$ cat src/rtl/pipe_ctl_pkg.sv
// rtl/pipe_ctl_pkg.sv - shared types and constants for the pipeline controller
// Purpose: FSM state encoding, PC width and default flush length used by
//          pipe_ctl and flush_cnt.
// Ports:   none (package).
package pipe_ctl_pkg;

  localparam int PC_W             = 64;
  localparam int FLUSH_CYCLES_DEF = 2;
  localparam int CNT_W            = 2;

  typedef enum logic [1:0] {
    ST_RUN   = 2'd0,
    ST_DRAIN = 2'd1,
    ST_FLUSH = 2'd2,
    ST_FENCE = 2'd3
  } state_e;

endpackage

$ cat src/rtl/flush_cnt.sv
// rtl/flush_cnt.sv - loadable down-counter with zero flag
// Purpose: counts the remaining IF/ID clear cycles after a redirect.
// Ports:   clk, rst_n (async active-low), load_i/load_val_i (load value),
//          dec_i (decrement, saturates at 0), zero_o (count is 0).
module flush_cnt
  import pipe_ctl_pkg::*;
(
  input  logic             clk,
  input  logic             rst_n,
  input  logic             load_i,
  input  logic [CNT_W-1:0] load_val_i,
  input  logic             dec_i,
  output logic             zero_o
);

  logic [CNT_W-1:0] cnt_q;

  always_ff @(posedge clk or negedge rst_n) begin
    if (!rst_n) begin
      cnt_q <= '0;
    end else if (load_i) begin
      cnt_q <= load_val_i;
    end else if (dec_i && (cnt_q != '0)) begin
      cnt_q <= cnt_q - 1'b1;
    end
  end

  assign zero_o = (cnt_q == '0);

endmodule

$ cat src/rtl/pipe_ctl.sv
// rtl/pipe_ctl.sv - pipeline stall/flush/redirect controller
// Purpose: decides stalls, bubbles and PC redirects for the IF/ID and ID/EX
//          registers from hazards, branches, traps and (optionally) fence.i.
// Config:  macro FENCE_I_EN adds fence_i, fence_pc, ic_inv_done, ic_inv_req.
// Ports:   clk, rst_n (async active-low); if_busy, mem_busy, load_use;
//          bj_en/bj_pc, trap_en/trap_pc; stall/clear for IF/ID and ID/EX;
//          redir_en/redir_pc one-cycle redirect; state_o debug state.
module pipe_ctl
  import pipe_ctl_pkg::*;
#(
  parameter int FLUSH_CYCLES = FLUSH_CYCLES_DEF
) (
  input  logic            clk,
  input  logic            rst_n,
  input  logic            if_busy,
  input  logic            mem_busy,
  input  logic            load_use,
  input  logic            bj_en,
  input  logic [PC_W-1:0] bj_pc,
  input  logic            trap_en,
  input  logic [PC_W-1:0] trap_pc,
`ifdef FENCE_I_EN
  input  logic            fence_i,
  input  logic [PC_W-1:0] fence_pc,
  input  logic            ic_inv_done,
  output logic            ic_inv_req,
`endif
  output logic            stall_if_id,
  output logic            clear_if_id,
  output logic            stall_id_ex,
  output logic            clear_id_ex,
  output logic            redir_en,
  output logic [PC_W-1:0] redir_pc,
  output logic [1:0]      state_o
);

  state_e          state_q, state_d;
  logic [PC_W-1:0] pc_q, pc_d;
  logic            cnt_load, cnt_dec, cnt_zero;
  logic            go;
  logic [PC_W-1:0] go_pc;
  logic            s_ifid, c_ifid, s_idex, c_idex;
`ifdef FENCE_I_EN
  logic            inv_req;
`endif

  flush_cnt u_flush_cnt (
    .clk        (clk),
    .rst_n      (rst_n),
    .load_i     (cnt_load),
    .load_val_i (CNT_W'(FLUSH_CYCLES > 1 ? FLUSH_CYCLES - 2 : 0)),
    .dec_i      (cnt_dec),
    .zero_o     (cnt_zero)
  );

  always_comb begin
    state_d  = state_q;
    pc_d     = pc_q;
    cnt_load = 1'b0;
    cnt_dec  = 1'b0;
    go       = 1'b0;
    go_pc    = '0;
    s_ifid   = 1'b0;
    c_ifid   = 1'b0;
    s_idex   = 1'b0;
    c_idex   = 1'b0;
`ifdef FENCE_I_EN
    inv_req  = 1'b0;
`endif
    case (state_q)
      ST_RUN: begin
        if (trap_en) begin
          if (!mem_busy) begin
            go    = 1'b1;
            go_pc = trap_pc;
          end else begin
            pc_d    = trap_pc;
            s_ifid  = 1'b1;
            s_idex  = 1'b1;
            state_d = ST_DRAIN;
          end
        end else if (bj_en) begin
          go    = 1'b1;
          go_pc = bj_pc;
`ifdef FENCE_I_EN
        end else if (fence_i) begin
          inv_req = 1'b1;
          s_ifid  = 1'b1;
          s_idex  = 1'b1;
          pc_d    = fence_pc;
          state_d = ST_FENCE;
`endif
        end else if (load_use) begin
          s_ifid = 1'b1;
          c_idex = 1'b1;
        end else if (if_busy || mem_busy) begin
          s_ifid = 1'b1;
          s_idex = 1'b1;
        end
      end
      ST_DRAIN: begin
        // Redirect only once the outstanding access retires; new
        // traps/branches here are wrong-path and dropped.
        if (mem_busy) begin
          s_ifid = 1'b1;
          s_idex = 1'b1;
        end else begin
          go    = 1'b1;
          go_pc = pc_q;
        end
      end
      ST_FLUSH: begin
        c_ifid = 1'b1;
        s_idex = mem_busy;
        if (trap_en) begin
          if (!mem_busy) begin
            go    = 1'b1;
            go_pc = trap_pc;
          end else begin
            pc_d    = trap_pc;
            s_ifid  = 1'b1;
            s_idex  = 1'b1;
            state_d = ST_DRAIN;
          end
        end else if (cnt_zero) begin
          state_d = ST_RUN;
        end else begin
          cnt_dec = 1'b1;
        end
      end
`ifdef FENCE_I_EN
      ST_FENCE: begin
        if (ic_inv_done) begin
          go    = 1'b1;
          go_pc = pc_q + PC_W'(4);
        end else begin
          inv_req = 1'b1;
          s_ifid  = 1'b1;
          s_idex  = 1'b1;
        end
      end
`endif
      default: state_d = ST_RUN;
    endcase

    // Redirect cycle itself is the first IF/ID clear cycle.
    if (go) begin
      c_ifid = 1'b1;
      c_idex = 1'b1;
      s_idex = 1'b0;
      if (FLUSH_CYCLES > 1) begin
        state_d  = ST_FLUSH;
        cnt_load = 1'b1;
      end else begin
        state_d = ST_RUN;
      end
    end
  end

  always_ff @(posedge clk or negedge rst_n) begin
    if (!rst_n) begin
      state_q <= ST_RUN;
      pc_q    <= '0;
    end else begin
      state_q <= state_d;
      pc_q    <= pc_d;
    end
  end

  // Outputs are forced low while reset is held, regardless of inputs.
  assign stall_if_id = rst_n & s_ifid & ~c_ifid;
  assign clear_if_id = rst_n & c_ifid;
  assign stall_id_ex = rst_n & s_idex & ~c_idex;
  assign clear_id_ex = rst_n & c_idex;
  assign redir_en    = rst_n & go;
  assign redir_pc    = (rst_n && go) ? go_pc : '0;
  assign state_o     = state_q;
`ifdef FENCE_I_EN
  assign ic_inv_req  = rst_n & inv_req;
`endif

endmodule

$ cat config.mk
export PLATFORM = ihp-sg13g2
export DESIGN_NAME = pipe_ctl
export DESIGN_NICKNAME = d
export VERILOG_FILES = /design/src/rtl/pipe_ctl_pkg.sv /design/src/rtl/flush_cnt.sv /design/src/rtl/pipe_ctl.sv
export SDC_FILE = /design/constraint.sdc
export NUM_CORES = 1
export LEC_CHECK = 0
export ABC_CLOCK_PERIOD_IN_PS = 1170
export BUFFER_PORTS_ARGS = -buffer_cell sg13g2_buf_2
export CORE_MARGIN = 35
export CORE_UTILIZATION = 40
export DETAILED_ROUTE_END_ITERATION = 10
export MAX_ROUTING_LAYER = Metal4
export PLACE_DENSITY = 0.67
export SYNTH_ARGS = -nofsm -noshare
export SYNTH_HDL_FRONTEND = slang
export SYNTH_SLANG_ARGS = --single-unit
$ cat constraint.sdc
create_clock -name clk -period 1.17 [get_ports clk]
set_input_delay 0.1755 -clock clk [delete_from_list [all_inputs] [get_ports clk]]
set_output_delay 0.1755 -clock clk [all_outputs]
set_load 0.005 [all_outputs]
Yosys cells after proc, flatten, opt, wreduce, memory -nomap -nowiden
Cells that the tools add are included.

Register bits: 68. Output and inout port bits: 71. Input port bits: 135. Word-level logic and storage cells: 72.

Bitwise gates (word level): 9. Reduce and logical (&&, ||, !) cells: 10. Mux-type cells: 44. Add/subtract/negate cells: 1. Equality and inequality tests: 5.

Operators by type and width (number): 64-bit 2-to-1 mux (6); 64-bit one-hot mux with 3 select lines (1); 1-bit 2-to-1 mux (26); 2-bit 2-to-1 mux (7); 1-bit one-hot mux with 3 select lines (3); 1-bit AND (7); 2-bit one-hot mux with 3 select lines (1); 3-bit AND reduction (2); 2-bit zero test (2); 4-bit != test (second input constant) (1); 2-bit nonzero test (2); 3-bit != test (second input constant) (1); 2-bit by 1-bit == test with 1-bit output (second input constant) (1); 2-bit == test (second input constant) (1); 1-bit logical AND (2); 2-bit != test (second input constant) (1); 1-bit inverter (2); 2-bit OR reduction (1); 2-bit by 1-bit subtractor with 2-bit output (second input constant) (1); 1-bit logical OR (1).

Longest topological paths before layout
Gate-level depths: netlist of the first run.

Word-level depth: 9. Gate-level depth with buffers: 8. Depth with buffers taken out: 4.

Modules after synthesis
A second synthesis of the first run with hierarchy kept.

Cell total of the unflattened synthesis: 491. Area, all modules: 8314.7 sq um.

By module, submodules not included: pipe_ctl (instances 1, area each 8138.7 sq um, cells an instance 480, seq. area each 3233.3 sq um); flush_cnt (instances 1, area each 176.0 sq um, cells an instance 11, seq. area each 98.0 sq um).

Least setup slack after synthesis of the first run
No wires, ideal clock.

Path kind: flip-flop to output port. Start: reg state_q[0], in the netlist state_o[0]. End: out redir_pc[14]. Data required time: 0.995 ns. Data arrival time: 0.879 ns. Setup slack: 0.115 ns. Stages on the path, launching flop included: 9. Path buffers: 4. Path through: dfrbpq_1 -> buf_8 -> nor2_2 -> a22oi_1 -> a21o_1 -> buf_4 -> buf_16 -> buf_16 -> nor2_2.

Cells in the longest elaborated chain, start to end: 4. Elaborated cells on any way between the ends: 7. Those cells by class: eq/ne: 2; mux: 3; reduce/logical: 2.

Ends and longest elaborated chain: start, declared (line pipe_ctl.sv:37) `state_e state_q, state_d;`; start signal, assigned (line pipe_ctl.sv:165) `state_q <= state_d;`; 2-bit == test, or another cell as far along (line pipe_ctl.sv:70) `case (state_q)`; 1-bit one-hot mux with 3 select lines (line pipe_ctl.sv:70); 1-bit logical AND (line pipe_ctl.sv:176) `assign redir_pc = (rst_n && go) ? go_pc : '0;`; 64-bit 2-to-1 mux * (line pipe_ctl.sv:176); end, declared (line pipe_ctl.sv:33) `output logic [PC_W-1:0] redir_pc,`.

Mark *: on every way between the ends. The rest lies on a longest branch, timed or not.

Final worst setup path of the first run
Start: reg state_q[1], in the netlist state_o[1]. End: out redir_pc[45].

Same word-level chain as after synthesis.

==> flow_metrics.py, run 1 <==
metrics = {
    "detailed_routing": {
        "vias_per_cell": 5.96,
        "vias": 4844,
        "antenna_left": 0,
        "drt_iter0_drc": 353,
        "wire_per_inst_um": 33.4,
        "drc": 0,
        "wl_mm": 27.2,
        "drtPass1Iterations": 4,
    },
    "clock_network": {
        "cts.reportedPaths.clkPinSlew_ns": 0.03,
        "cts_buffers": 17,
        "clk_latency_ns": 0.29,
        "cts_sinks": 68,
        "htreeDepth": 4,
        "cts_tree": "built",
        "cts_root_buf": "buf_8",
        "hold_buffers": 0,
        "cts_buffer_depth": 2,
    },
    "placed_design": {
        "dp_hpwl_mm": 22.4,
        "dpl-instance-area_mm2": 0.0113,
        "place.port_buffers": 205,
        "gp_congestion": 0.724,
        "place_inst": 763,
        "dp_slack_ns": -0.0900,
    },
    "timing": {
        "slew_viol_final": 0,
        "period_share_pct": 127,
        "worst_pin_slew_ns": 0.220,
        "skew_ns": 0.00709,
        "setup_ws_ns": -0.320,
        "post-route-min-period_ns": 1.49,
        "drv_fanout": 1,
        "slew_headroom_pct": 91.2,
        "fmax_ghz": 0.671,
        "setup_violations": 70,
        "tns_ns": -19.07,
        "finalHoldViolations": 0,
        "rsz0062_at_grt": "true",
    },
    "pwr": {
        "p_leak_nw": 638,
        "p_total_mw": 8.32,
        "ir_worst_vdd_mv": 8.41,
        "power.density_mw_per_mm2": 648,
    },
    "grt": {
        "grt_pass1_vias": 5227,
        "overflow": 0,
        "grt_antenna_before_repair": 0,
        "grt_usage_pct": 10.1,
        "grt_pass1_wl_mm": 39.0,
        "grt_start_max_net_pins": 17,
    },
    "setup_path": {
        "crit_arrival_ns": 1.31,
        "reg2reg_slack_ns": -0.10,
        "setup.worst_path.start_class": "flip-flop",
        "worstSetupPathType": "flip-flop to output port",
        "required_ns": 0.99,
        "crit_fanout": 4,
        "critPathCaptureType": "output port",
    },
    "status": {
        "violations": "fanout limit, setup timing",
        "outcome": "complete, but fails checks",
    },
    "floorplan": {
        "ios": 206,
        "core_mm2": 0.0210,
        "die_h_um": 216,
        "die_w_um": 216,
        "rows": 38,
        "dieArea_mm2": 0.0469,
        "initial_core_util_pct": 40.8,
        "taps": 0,
    },
    "synthesis": {
        "syn_inst": 485,
        "synth_mux_area_share_pct": 13.5,
        "synth_nets": 620,
        "syn_area_mm2": 0.00858,
        "synth_comb_area_leader": "simple AND/OR/NAND/NOR gates",
        "yosys.cell_types.count": 25,
        "synth_xor_xnor_area_share_pct": 0,
        "synth_compound_area_share_pct": 12.5,
        "seq_area_frac_synth_pct": 38.8,
        "ys_ff_latch": 68,
        "yosys_warnings": 1,
        "synthSimpleGateAreaFrac_pct": 26.3,
        "syn_avg_cell_area_um2": 17.7,
    },
    "finish": {
        "area_growth_pct": 49.6,
        "diodes": 0,
        "n_fill_cell": 1071,
        "final-seq-area_mm2": 0.00333,
        "multiInputGateArea_mm2": 0.00457,
        "fin_cells": 813,
        "finalInstanceArea_mm2": 0.0128,
        "fin_nets": 938,
        "drive_gt1_share_pct": 46.6,
    },
    "job": {
        "max-cap-violations": 0,
    },
    "worst_hold_path": {
        "hold_path_class": "primary input to flip-flop",
    },
}
## cell usage in the layout (no fill, tap or decap), drive strengths merged
cell type,synthesis,final
nand4,1,1
nand2,6,6
inv,5,17
nor2b,67,67
a21o,3,3
nor3,1,1
mux2,64,64
and2,2,2
dfrbpq,68,68
a21oi,3,3
a221oi,65,65
a22oi,2,2
buf,53,369
or3,1,1
nand3,1,1
o21ai,5,5
nand2b,3,3
nor2,70,70
nor4,1,1
and3,64,64
## power breakdown
| group | switching, mW | internal (mW) | total [mW] |
|---|---|---|---|
| clock | 0.846 | 2.07 | 2.92 |
| combinational | 0.648 | 0.946 | 1.59 |
| sequential | 0.145 | 3.66 | 3.80 |
| total | 1.64 | 6.68 | 8.32 |
## cells in the mapped netlist
master	n	area share [%]
dfrbpq_1	68	39
nor2b_1	67	7.1
a221oi_1	65	11
and3_1	64	9.5
mux2_1	64	14
nor2_2	51	6.5
buf_1	19	1.6
nor2_1	19	1.6
buf_2	17	1.8
buf_4	10	1.7
buf_16	6	3.2
nand2_1	6	0.51
inv_1	5	0.32
o21ai_1	5	0.53
a21o_1	3	0.44
a21oi_1	3	0.32
nand2b_1	3	0.32
a22oi_1	2	0.25
and2_1	2	0.21
buf_8	1	0.27
nand3_1	1	0.11
nand4_1	1	0.13
nor3_1	1	0.11
nor4_1	1	0.13
or3_1	1	0.15
## layout make-up
cell class                      count  area share (%)
Clock inverter                     12           0.509
Timing Repair Buffer              352            31.8
Multi-Input combinational cell    359            35.6
Clock buffer                       17            5.84
Inverter                            5           0.254
Sequential cell                    68            26.0
## worst max-delay path: stages, from the launching register on
cell and delay, ns:
dfrbpq_2 0.20, nor2_2 0.12, a22oi_1 0.11, a21o_2 0.22
buf_8 0.12, buf_8 0.08, nor2_2 0.07, buf_2 0.10
## path summary, 6_finish.rpt
check,startpoint,to,cells past startpoint
max reg2reg,state_o[0],state_o[1],12
max,state_o[1],redir_pc[45],7
min,trap_pc[58],pc_q[58],2
min reg2reg,u_flush_cnt.cnt_q[1],u_flush_cnt.cnt_q[1],2
max in group asynchronous,rst_n,pc_q[58],4
min in group asynchronous,rst_n,pc_q[37],3
## per-layer routing
metal | up-vias | wire, um | track usage (%)
Metal1 | 2476 | - | -
Metal2 | 2240 | 15700 | 19.4
Metal3 | 128 | 10700 | 10.7
Metal4 | 0 | 802 | 0.0272
Metal5 | - | 0 | -
## flip-flops by register name, summed over array words and instances, names as in the netlist
signal,cells
state_o,2
u_flush_cnt.cnt_q,2
pc_q,64
## per-stage QoR
| step | hold WS (ns) | utilization (%) |
|---|---|---|
| after floorplan | 0.267 | - |
| after global routing | 0.0522 | 61.1 |
| final | 0.0849 | 61.1 |
| after global placement | 0.276 | 53.5 |
| after detailed placement | 0.291 | 53.5 |
| after CTS | 0.0580 | 59.3 |
## cell families after synthesis
kind of cell | after synthesis
buffers and inverters | 58
muxes | 64
AOI/OAI and AO/OA | 78
DFF | 68
and+or+nand+nor | 217
## what timing repair did
item,4_1_cts,5_1_grt
setup buffers,23,5
gates resized for setup,38,39
endpoints found under the setup margin,70,73
pin swaps,26,14
(Power assumes the default switching activity.)
==> run 2, diff against run 1 <==
--- a/config.mk
+++ b/config.mk
@@ -7,9 +7,10 @@
 export LEC_CHECK = 0
 export ABC_CLOCK_PERIOD_IN_PS = 1170
 export BUFFER_PORTS_ARGS = -buffer_cell sg13g2_buf_2
-export CORE_MARGIN = 35
+export CORE_MARGIN = 20
 export CORE_UTILIZATION = 40
 export DETAILED_ROUTE_END_ITERATION = 10
+export GPL_TIMING_DRIVEN = 0
 export MAX_ROUTING_LAYER = Metal4
 export PLACE_DENSITY = 0.67
 export SYNTH_ARGS = -nofsm -noshare
==> flow_metrics.py, run 2 (synthesized netlist as in run 1, its figures left out) <==
metrics = {
    "status": {
        "outcome": "complete, but fails checks",
        "violations": "fanout limit, setup timing",
    },
    "setup_path": {
        "crit_path_cell_trace": "buf_8 -> nor2b_2 -> a22oi_1 -> buf_1 -> a21o_2 -> buf_16 -> buf_16 -> buf_16 -> buf_16 -> nor2_2 -> buf_2",
        "slowest_delay_ns": 0.19,
        "crit_arrival_ns": 1.48,
        "crit_fanout": 8,
        "setup.worst_path.start_class": "flip-flop",
        "required_ns": 0.99,
        "reg2reg_depth": 9,
        "critPathCaptureType": "output port",
        "cp_slowest_cell": "dfrbpq_2",
        "crit_top_cell": "buf_16",
        "worstSetupPathType": "flip-flop to output port",
    },
    "job": {
        "max-cap-violations": 0,
    },
    "detailed_routing": {
        "wire_per_inst_um": 32.0,
        "wl_metal3_mm": 10.6,
        "vias": 4896,
        "antenna_left": 0,
        "wl_metal2_mm": 14.6,
        "vias_per_cell": 6.05,
        "wl_mm": 25.9,
        "wl_metal4_um": 644,
        "drc": 0,
        "drt_iter0_drc": 372,
        "drtPass1Iterations": 5,
    },
    "timing": {
        "rsz0062_at_grt": "true",
        "slew_viol_final": 0,
        "period_share_pct": 141,
        "slew_headroom_pct": 90.5,
        "setup_ws_ns": -0.485,
        "finalHoldViolations": 0,
        "drv_fanout": 1,
        "setup_violations": 69,
        "worst_pin_slew_ns": 0.239,
        "fmax_ghz": 0.604,
        "post-route-min-period_ns": 1.65,
        "holdWs_ns": 0.0830,
        "skew_ns": 0.00274,
    },
    "floorplan": {
        "die_h_um": 186,
        "rows": 38,
        "ios": 206,
        "die_w_um": 186,
        "core_mm2": 0.0210,
        "dieArea_mm2": 0.0348,
        "initial_core_util_pct": 41.0,
        "taps": 0,
    },
    "finish": {
        "n_fill_cell": 1026,
        "utilization_pct": 63.2,
        "largest_register": "pc_q",
        "diodes": 0,
        "fin_nets": 934,
        "finalInstanceArea_mm2": 0.0132,
        "largest_reg_flops": 64,
        "final-seq-area_mm2": 0.00333,
        "multiInputGateArea_mm2": 0.00454,
        "layout_commonest_cell": "buf_2",
        "area_growth_pct": 54.3,
        "final_cell_mix": "buf_2, dfrbpq_1, nor2b_1, a221oi_1",
        "drive_gt1_share_pct": 47.0,
    },
    "clock_network": {
        "clk_latency_ns": 0.29,
        "cts.reportedPaths.clkPinSlew_ns": 0.03,
        "htreeDepth": 4,
        "cts_buffer_depth": 2,
        "cts_tree": "built",
        "cts_buffers": 17,
        "hold_buffers": 0,
        "cts_sinks": 68,
        "cts_root_buf": "buf_8",
    },
    "placed_design": {
        "dpl-instance-area_mm2": 0.0109,
        "gp_congestion": 0.743,
        "place.port_buffers": 204,
        "dp_hpwl_mm": 20.0,
    },
    "pwr": {
        "power.density_mw_per_mm2": 640,
        "ir_worst_vdd_mv": 8.44,
        "p_total_mw": 8.48,
        "p_leak_nw": 623,
    },
    "grt": {
        "overflow": 0,
        "grt_start_max_net_pins": 17,
        "grt_usage_pct": 13.5,
        "grt_antenna_before_repair": 0,
        "grt_pass1_vias": 5172,
        "grt_pass1_wl_mm": 37.7,
    },
    "worst_hold_path": {
        "holdPathStages": 2,
        "hold_path_class": "primary input to flip-flop",
    },
}
==> run 2: cell count changes in the layout (fill, tap and decap cells not counted), sizes merged <==
cell,previous run,this run
buf,369,365
==> run 2: routing by layer <==
| layer | part of all wire [%] | GRT usage [%] | vias up |
|---|---|---|---|
| Metal3 | 41 | 14.4 | 128 |
| Metal1 | - | - | 2471 |
| Metal2 | 56 | 25.5 | 2297 |
| Metal5 | 0 | - | - |
| Metal4 | 2.5 | 0.209 | 0 |
==> run 2: metrics by stage <==
step / setup TNS [ns] / std cells / setup WS [ns]
5_1_grt: -35.69 / 809 / -0.563
3_3_place_gp: -52.68 / 689 / -0.683
2_1_floorplan: 0 / 485 / 0.115
4_1_cts: -27.44 / 806 / -0.446
6_report: -29.96 / 809 / -0.485
3_5_place_dp: -103.23 / 751 / -1.16
==> run 2: worst max-delay path, delay by kind of cell (launching register included) <==
family	cells	cell delay, ns
compound gates	2	0.28
buf+inv	7	0.60
flops	1	0.19
simple gates	2	0.13
==> run 2: final cells by class <==
cell class | count | area share, %
multi-input combinational | 359 | 34.3
timing repair buffer | 299 | 27.2
sequential | 68 | 25.2
buffer | 49 | 6.93
clock buffer | 17 | 5.66
clock inverter | 12 | 0.493
inverter | 5 | 0.301
==> run 2: what timing repair did <==
item | CTS | global route
setup buffers | 32 | 11
hold endpoints to repair | 0 | 0
gates resized for setup | 143 | 45
setup endpoints to repair | 133 | 117
pin swaps | 28 | 21
==> run 2: path summary, 6_finish.rpt <==
kind                                 startpoint                   end  slack [ns]
min in group asynchronous                 rst_n              pc_q[26]        0.27
setup / recovery                     state_o[1]          redir_pc[56]       -0.48
hold / removal                      trap_pc[32]              pc_q[32]        0.08
setup reg to reg                     state_o[0]              pc_q[55]        0.04
max in group asynchronous                 rst_n              pc_q[43]        0.13
hold reg to reg            u_flush_cnt.cnt_q[1]  u_flush_cnt.cnt_q[1]        0.30
==> run 2: power by group <==
group | internal [mW] | switching [mW]
registers | 3.66 | 0.142
clock network | 2.07 | 0.866
logic | 1.05 | 0.687
total | 6.78 | 1.69
==> run 3, diff against run 2 <==
==> constraint.sdc (replaced) <==
create_clock -name clk -period 1.17 [get_ports clk]
set_input_delay 0.1755 -clock clk [delete_from_list [all_inputs] [get_ports clk]]
set_output_delay 0.1755 -clock clk [all_outputs]
set_load 0.01 [all_outputs]
==> flow_metrics.py, run 3 (synthesized netlist as in run 1, its figures left out) <==
metrics = {
    "status": {
        "outcome": "complete, but fails checks",
        "violations": "fanout limit, setup timing",
    },
    "detailed_routing": {
        "vias_per_cell": 6.01,
        "drtPass1Iterations": 5,
        "wl_mm": 25.8,
        "antenna_left": 0,
        "wire_per_inst_um": 31.9,
        "drt_iter0_drc": 374,
        "drc": 0,
        "vias": 4863,
    },
    "setup_path": {
        "crit_path_cell_trace": "buf_8 -> nor2b_2 -> a22oi_1 -> buf_1 -> a21o_2 -> buf_16 -> buf_16 -> buf_16 -> buf_16 -> nor2_2 -> buf_2",
        "crit_top_cell": "buf_16",
        "cp_slowest_cell": "dfrbpq_2",
        "reg2reg_depth": 9,
        "r2r_start": "state_o[0]",
        "crit_fanout": 8,
        "crit_arrival_ns": 1.48,
        "reg2reg_slack_ns": 0.04,
        "path_buf_inv": 7,
        "worstSetupPathType": "flip-flop to output port",
        "critPathCaptureType": "output port",
        "required_ns": 0.99,
        "r2r_end": "pc_q[55]",
        "setup.worst_path.start_class": "flip-flop",
        "slowest_delay_ns": 0.19,
        "cp_top_family": "buffers and inverters",
    },
    "grt": {
        "grt_antenna_before_repair": 0,
        "grt_pass1_wl_mm": 37.8,
        "overflow": 0,
        "grt_pass1_vias": 5176,
        "grt_usage_pct": 13.5,
        "grt_start_max_net_pins": 17,
    },
    "timing": {
        "setup_violations": 69,
        "drv_fanout": 1,
        "fmax_ghz": 0.603,
        "setup_ws_ns": -0.489,
        "period_share_pct": 142,
        "skew_ns": 0.00274,
        "slew_headroom_pct": 90.5,
        "post-route-min-period_ns": 1.66,
        "tns_ns": -30.30,
        "worst_pin_slew_ns": 0.238,
        "holdWs_ns": 0.0833,
        "finalHoldViolations": 0,
        "rsz0062_at_grt": "true",
        "slew_viol_final": 0,
    },
    "clock_network": {
        "cts_sinks": 68,
        "cts_tree": "built",
        "cts_buffers": 17,
        "cts_buffer_depth": 2,
        "cts.reportedPaths.clkPinSlew_ns": 0.03,
        "htreeDepth": 4,
        "hold_buffers": 0,
        "clk_latency_ns": 0.29,
        "cts_root_buf": "buf_8",
    },
    "pwr": {
        "combinationalPowerShare_pct": 20.7,
        "internal-power_mw": 6.78,
        "p_leak_nw": 623,
        "ir_worst_vdd_mv": 8.44,
        "clockPowerShare_pct": 34.6,
        "seqPwrFrac_pct": 44.7,
        "power.density_mw_per_mm2": 641,
        "sw_frac_of_total_pct": 20.2,
        "p_sw_mw": 1.71,
    },
    "finish": {
        "largest_reg_flops": 64,
        "fin_nets": 934,
        "fin_cells": 809,
        "area_growth_pct": 54.3,
        "diodes": 0,
        "layout_commonest_cell": "buf_2",
        "drive_gt1_share_pct": 47.0,
        "final_cell_mix": "buf_2, dfrbpq_1, nor2b_1, a221oi_1",
        "largest_register": "pc_q",
    },
    "placed_design": {
        "place.port_buffers": 204,
        "gp_congestion": 0.743,
        "dp_hpwl_mm": 20.0,
        "place_inst": 751,
    },
    "floorplan": {
        "ios": 206,
        "taps": 0,
        "rows": 38,
        "die_w_um": 186,
        "core_mm2": 0.0210,
        "initial_core_util_pct": 41.0,
        "die_h_um": 186,
        "dieArea_mm2": 0.0348,
    },
    "worst_hold_path": {
        "hold_path_class": "primary input to flip-flop",
        "hp-start": "trap_pc[32]",
        "holdPathStages": 2,
        "worstHoldEndpoint": "pc_q[32]",
    },
    "job": {
        "max-cap-violations": 0,
    },
}
[run 3: cell counts in the layout (fill, tap and decap cells not counted)]
No cell type changed its count.
[run 3: worst max-delay path by stage]
stage / from / to / slack (ns) / cells after the start
after floorplan: state_o[0] / redir_pc[14] / 0.08 / 8
after global placement: rst_n / redir_pc[24] / -0.69 / 8
after detailed placement: state_o[0] / redir_pc[33] / -1.17 / 12
after CTS: state_o[0] / redir_pc[33] / -0.45 / 10
after global routing: state_o[0] / redir_pc[28] / -0.57 / 11
final: state_o[1] / redir_pc[56] / -0.49 / 11
[run 3: metrics by stage]
| step | instance area [um2] | power, mW | utilization [%] | setup slack [ns] |
|---|---|---|---|---|
| detailed placement | 10900 | 5.16 | 51.9 | -1.17 |
| finish | 13200 | 8.50 | 63.2 | -0.489 |
| floorplan | 8580 | 4.60 | - | 0.0807 |
| CTS | 12900 | 8.42 | 61.6 | -0.453 |
| global placement | 10400 | 5.04 | 49.8 | -0.691 |
| global route | 13200 | 8.78 | 63.2 | -0.571 |
[run 3: timing repair]
item / CTS / global route
gates resized for setup: 143 / 45
setup buffers: 32 / 11
pin swaps: 27 / 22
setup endpoints to repair: 133 / 117
hold endpoints to repair: 0 / 0
[run 3: per-layer routing]
metal	wire, um	vias to the layer above	global-route usage [%]
Metal3	10500	109	14.4
Metal1	-	2469	-
Metal2	14700	2285	25.5
Metal5	0	-	-
Metal4	569	0	0.209
[run 3: power groups by stage]
stage	Combinational, mW	Sequential, mW	Clock (mW)
detailed placement	1.35	3.81	0
finish	1.76	3.80	2.94
floorplan	0.834	3.77	0
global placement	1.24	3.80	0
global route	1.88	3.83	3.07
CTS	1.65	3.80	2.97
[run 3: cell type report]
class / count / area, um2
fillers: 1026 / 7710
multi-input cells: 359 / 4540
repair buffers: 299 / 3600
flip-flops and latches: 68 / 3330
plain buffers: 49 / 918
clock buffers: 17 / 749
clock inverters: 12 / 65.3
inverters: 5 / 39.9
[run 3: worst register-to-register path: stages, from the launching register on]
cell	delay, ns
dfrbpq_2	0.20
buf_16	0.09
buf_1	0.07
nor2b_2	0.08
nand2_1	0.07
buf_4	0.10
buf_16	0.09
buf_4	0.09
buf_8	0.09
mux2_1	0.14
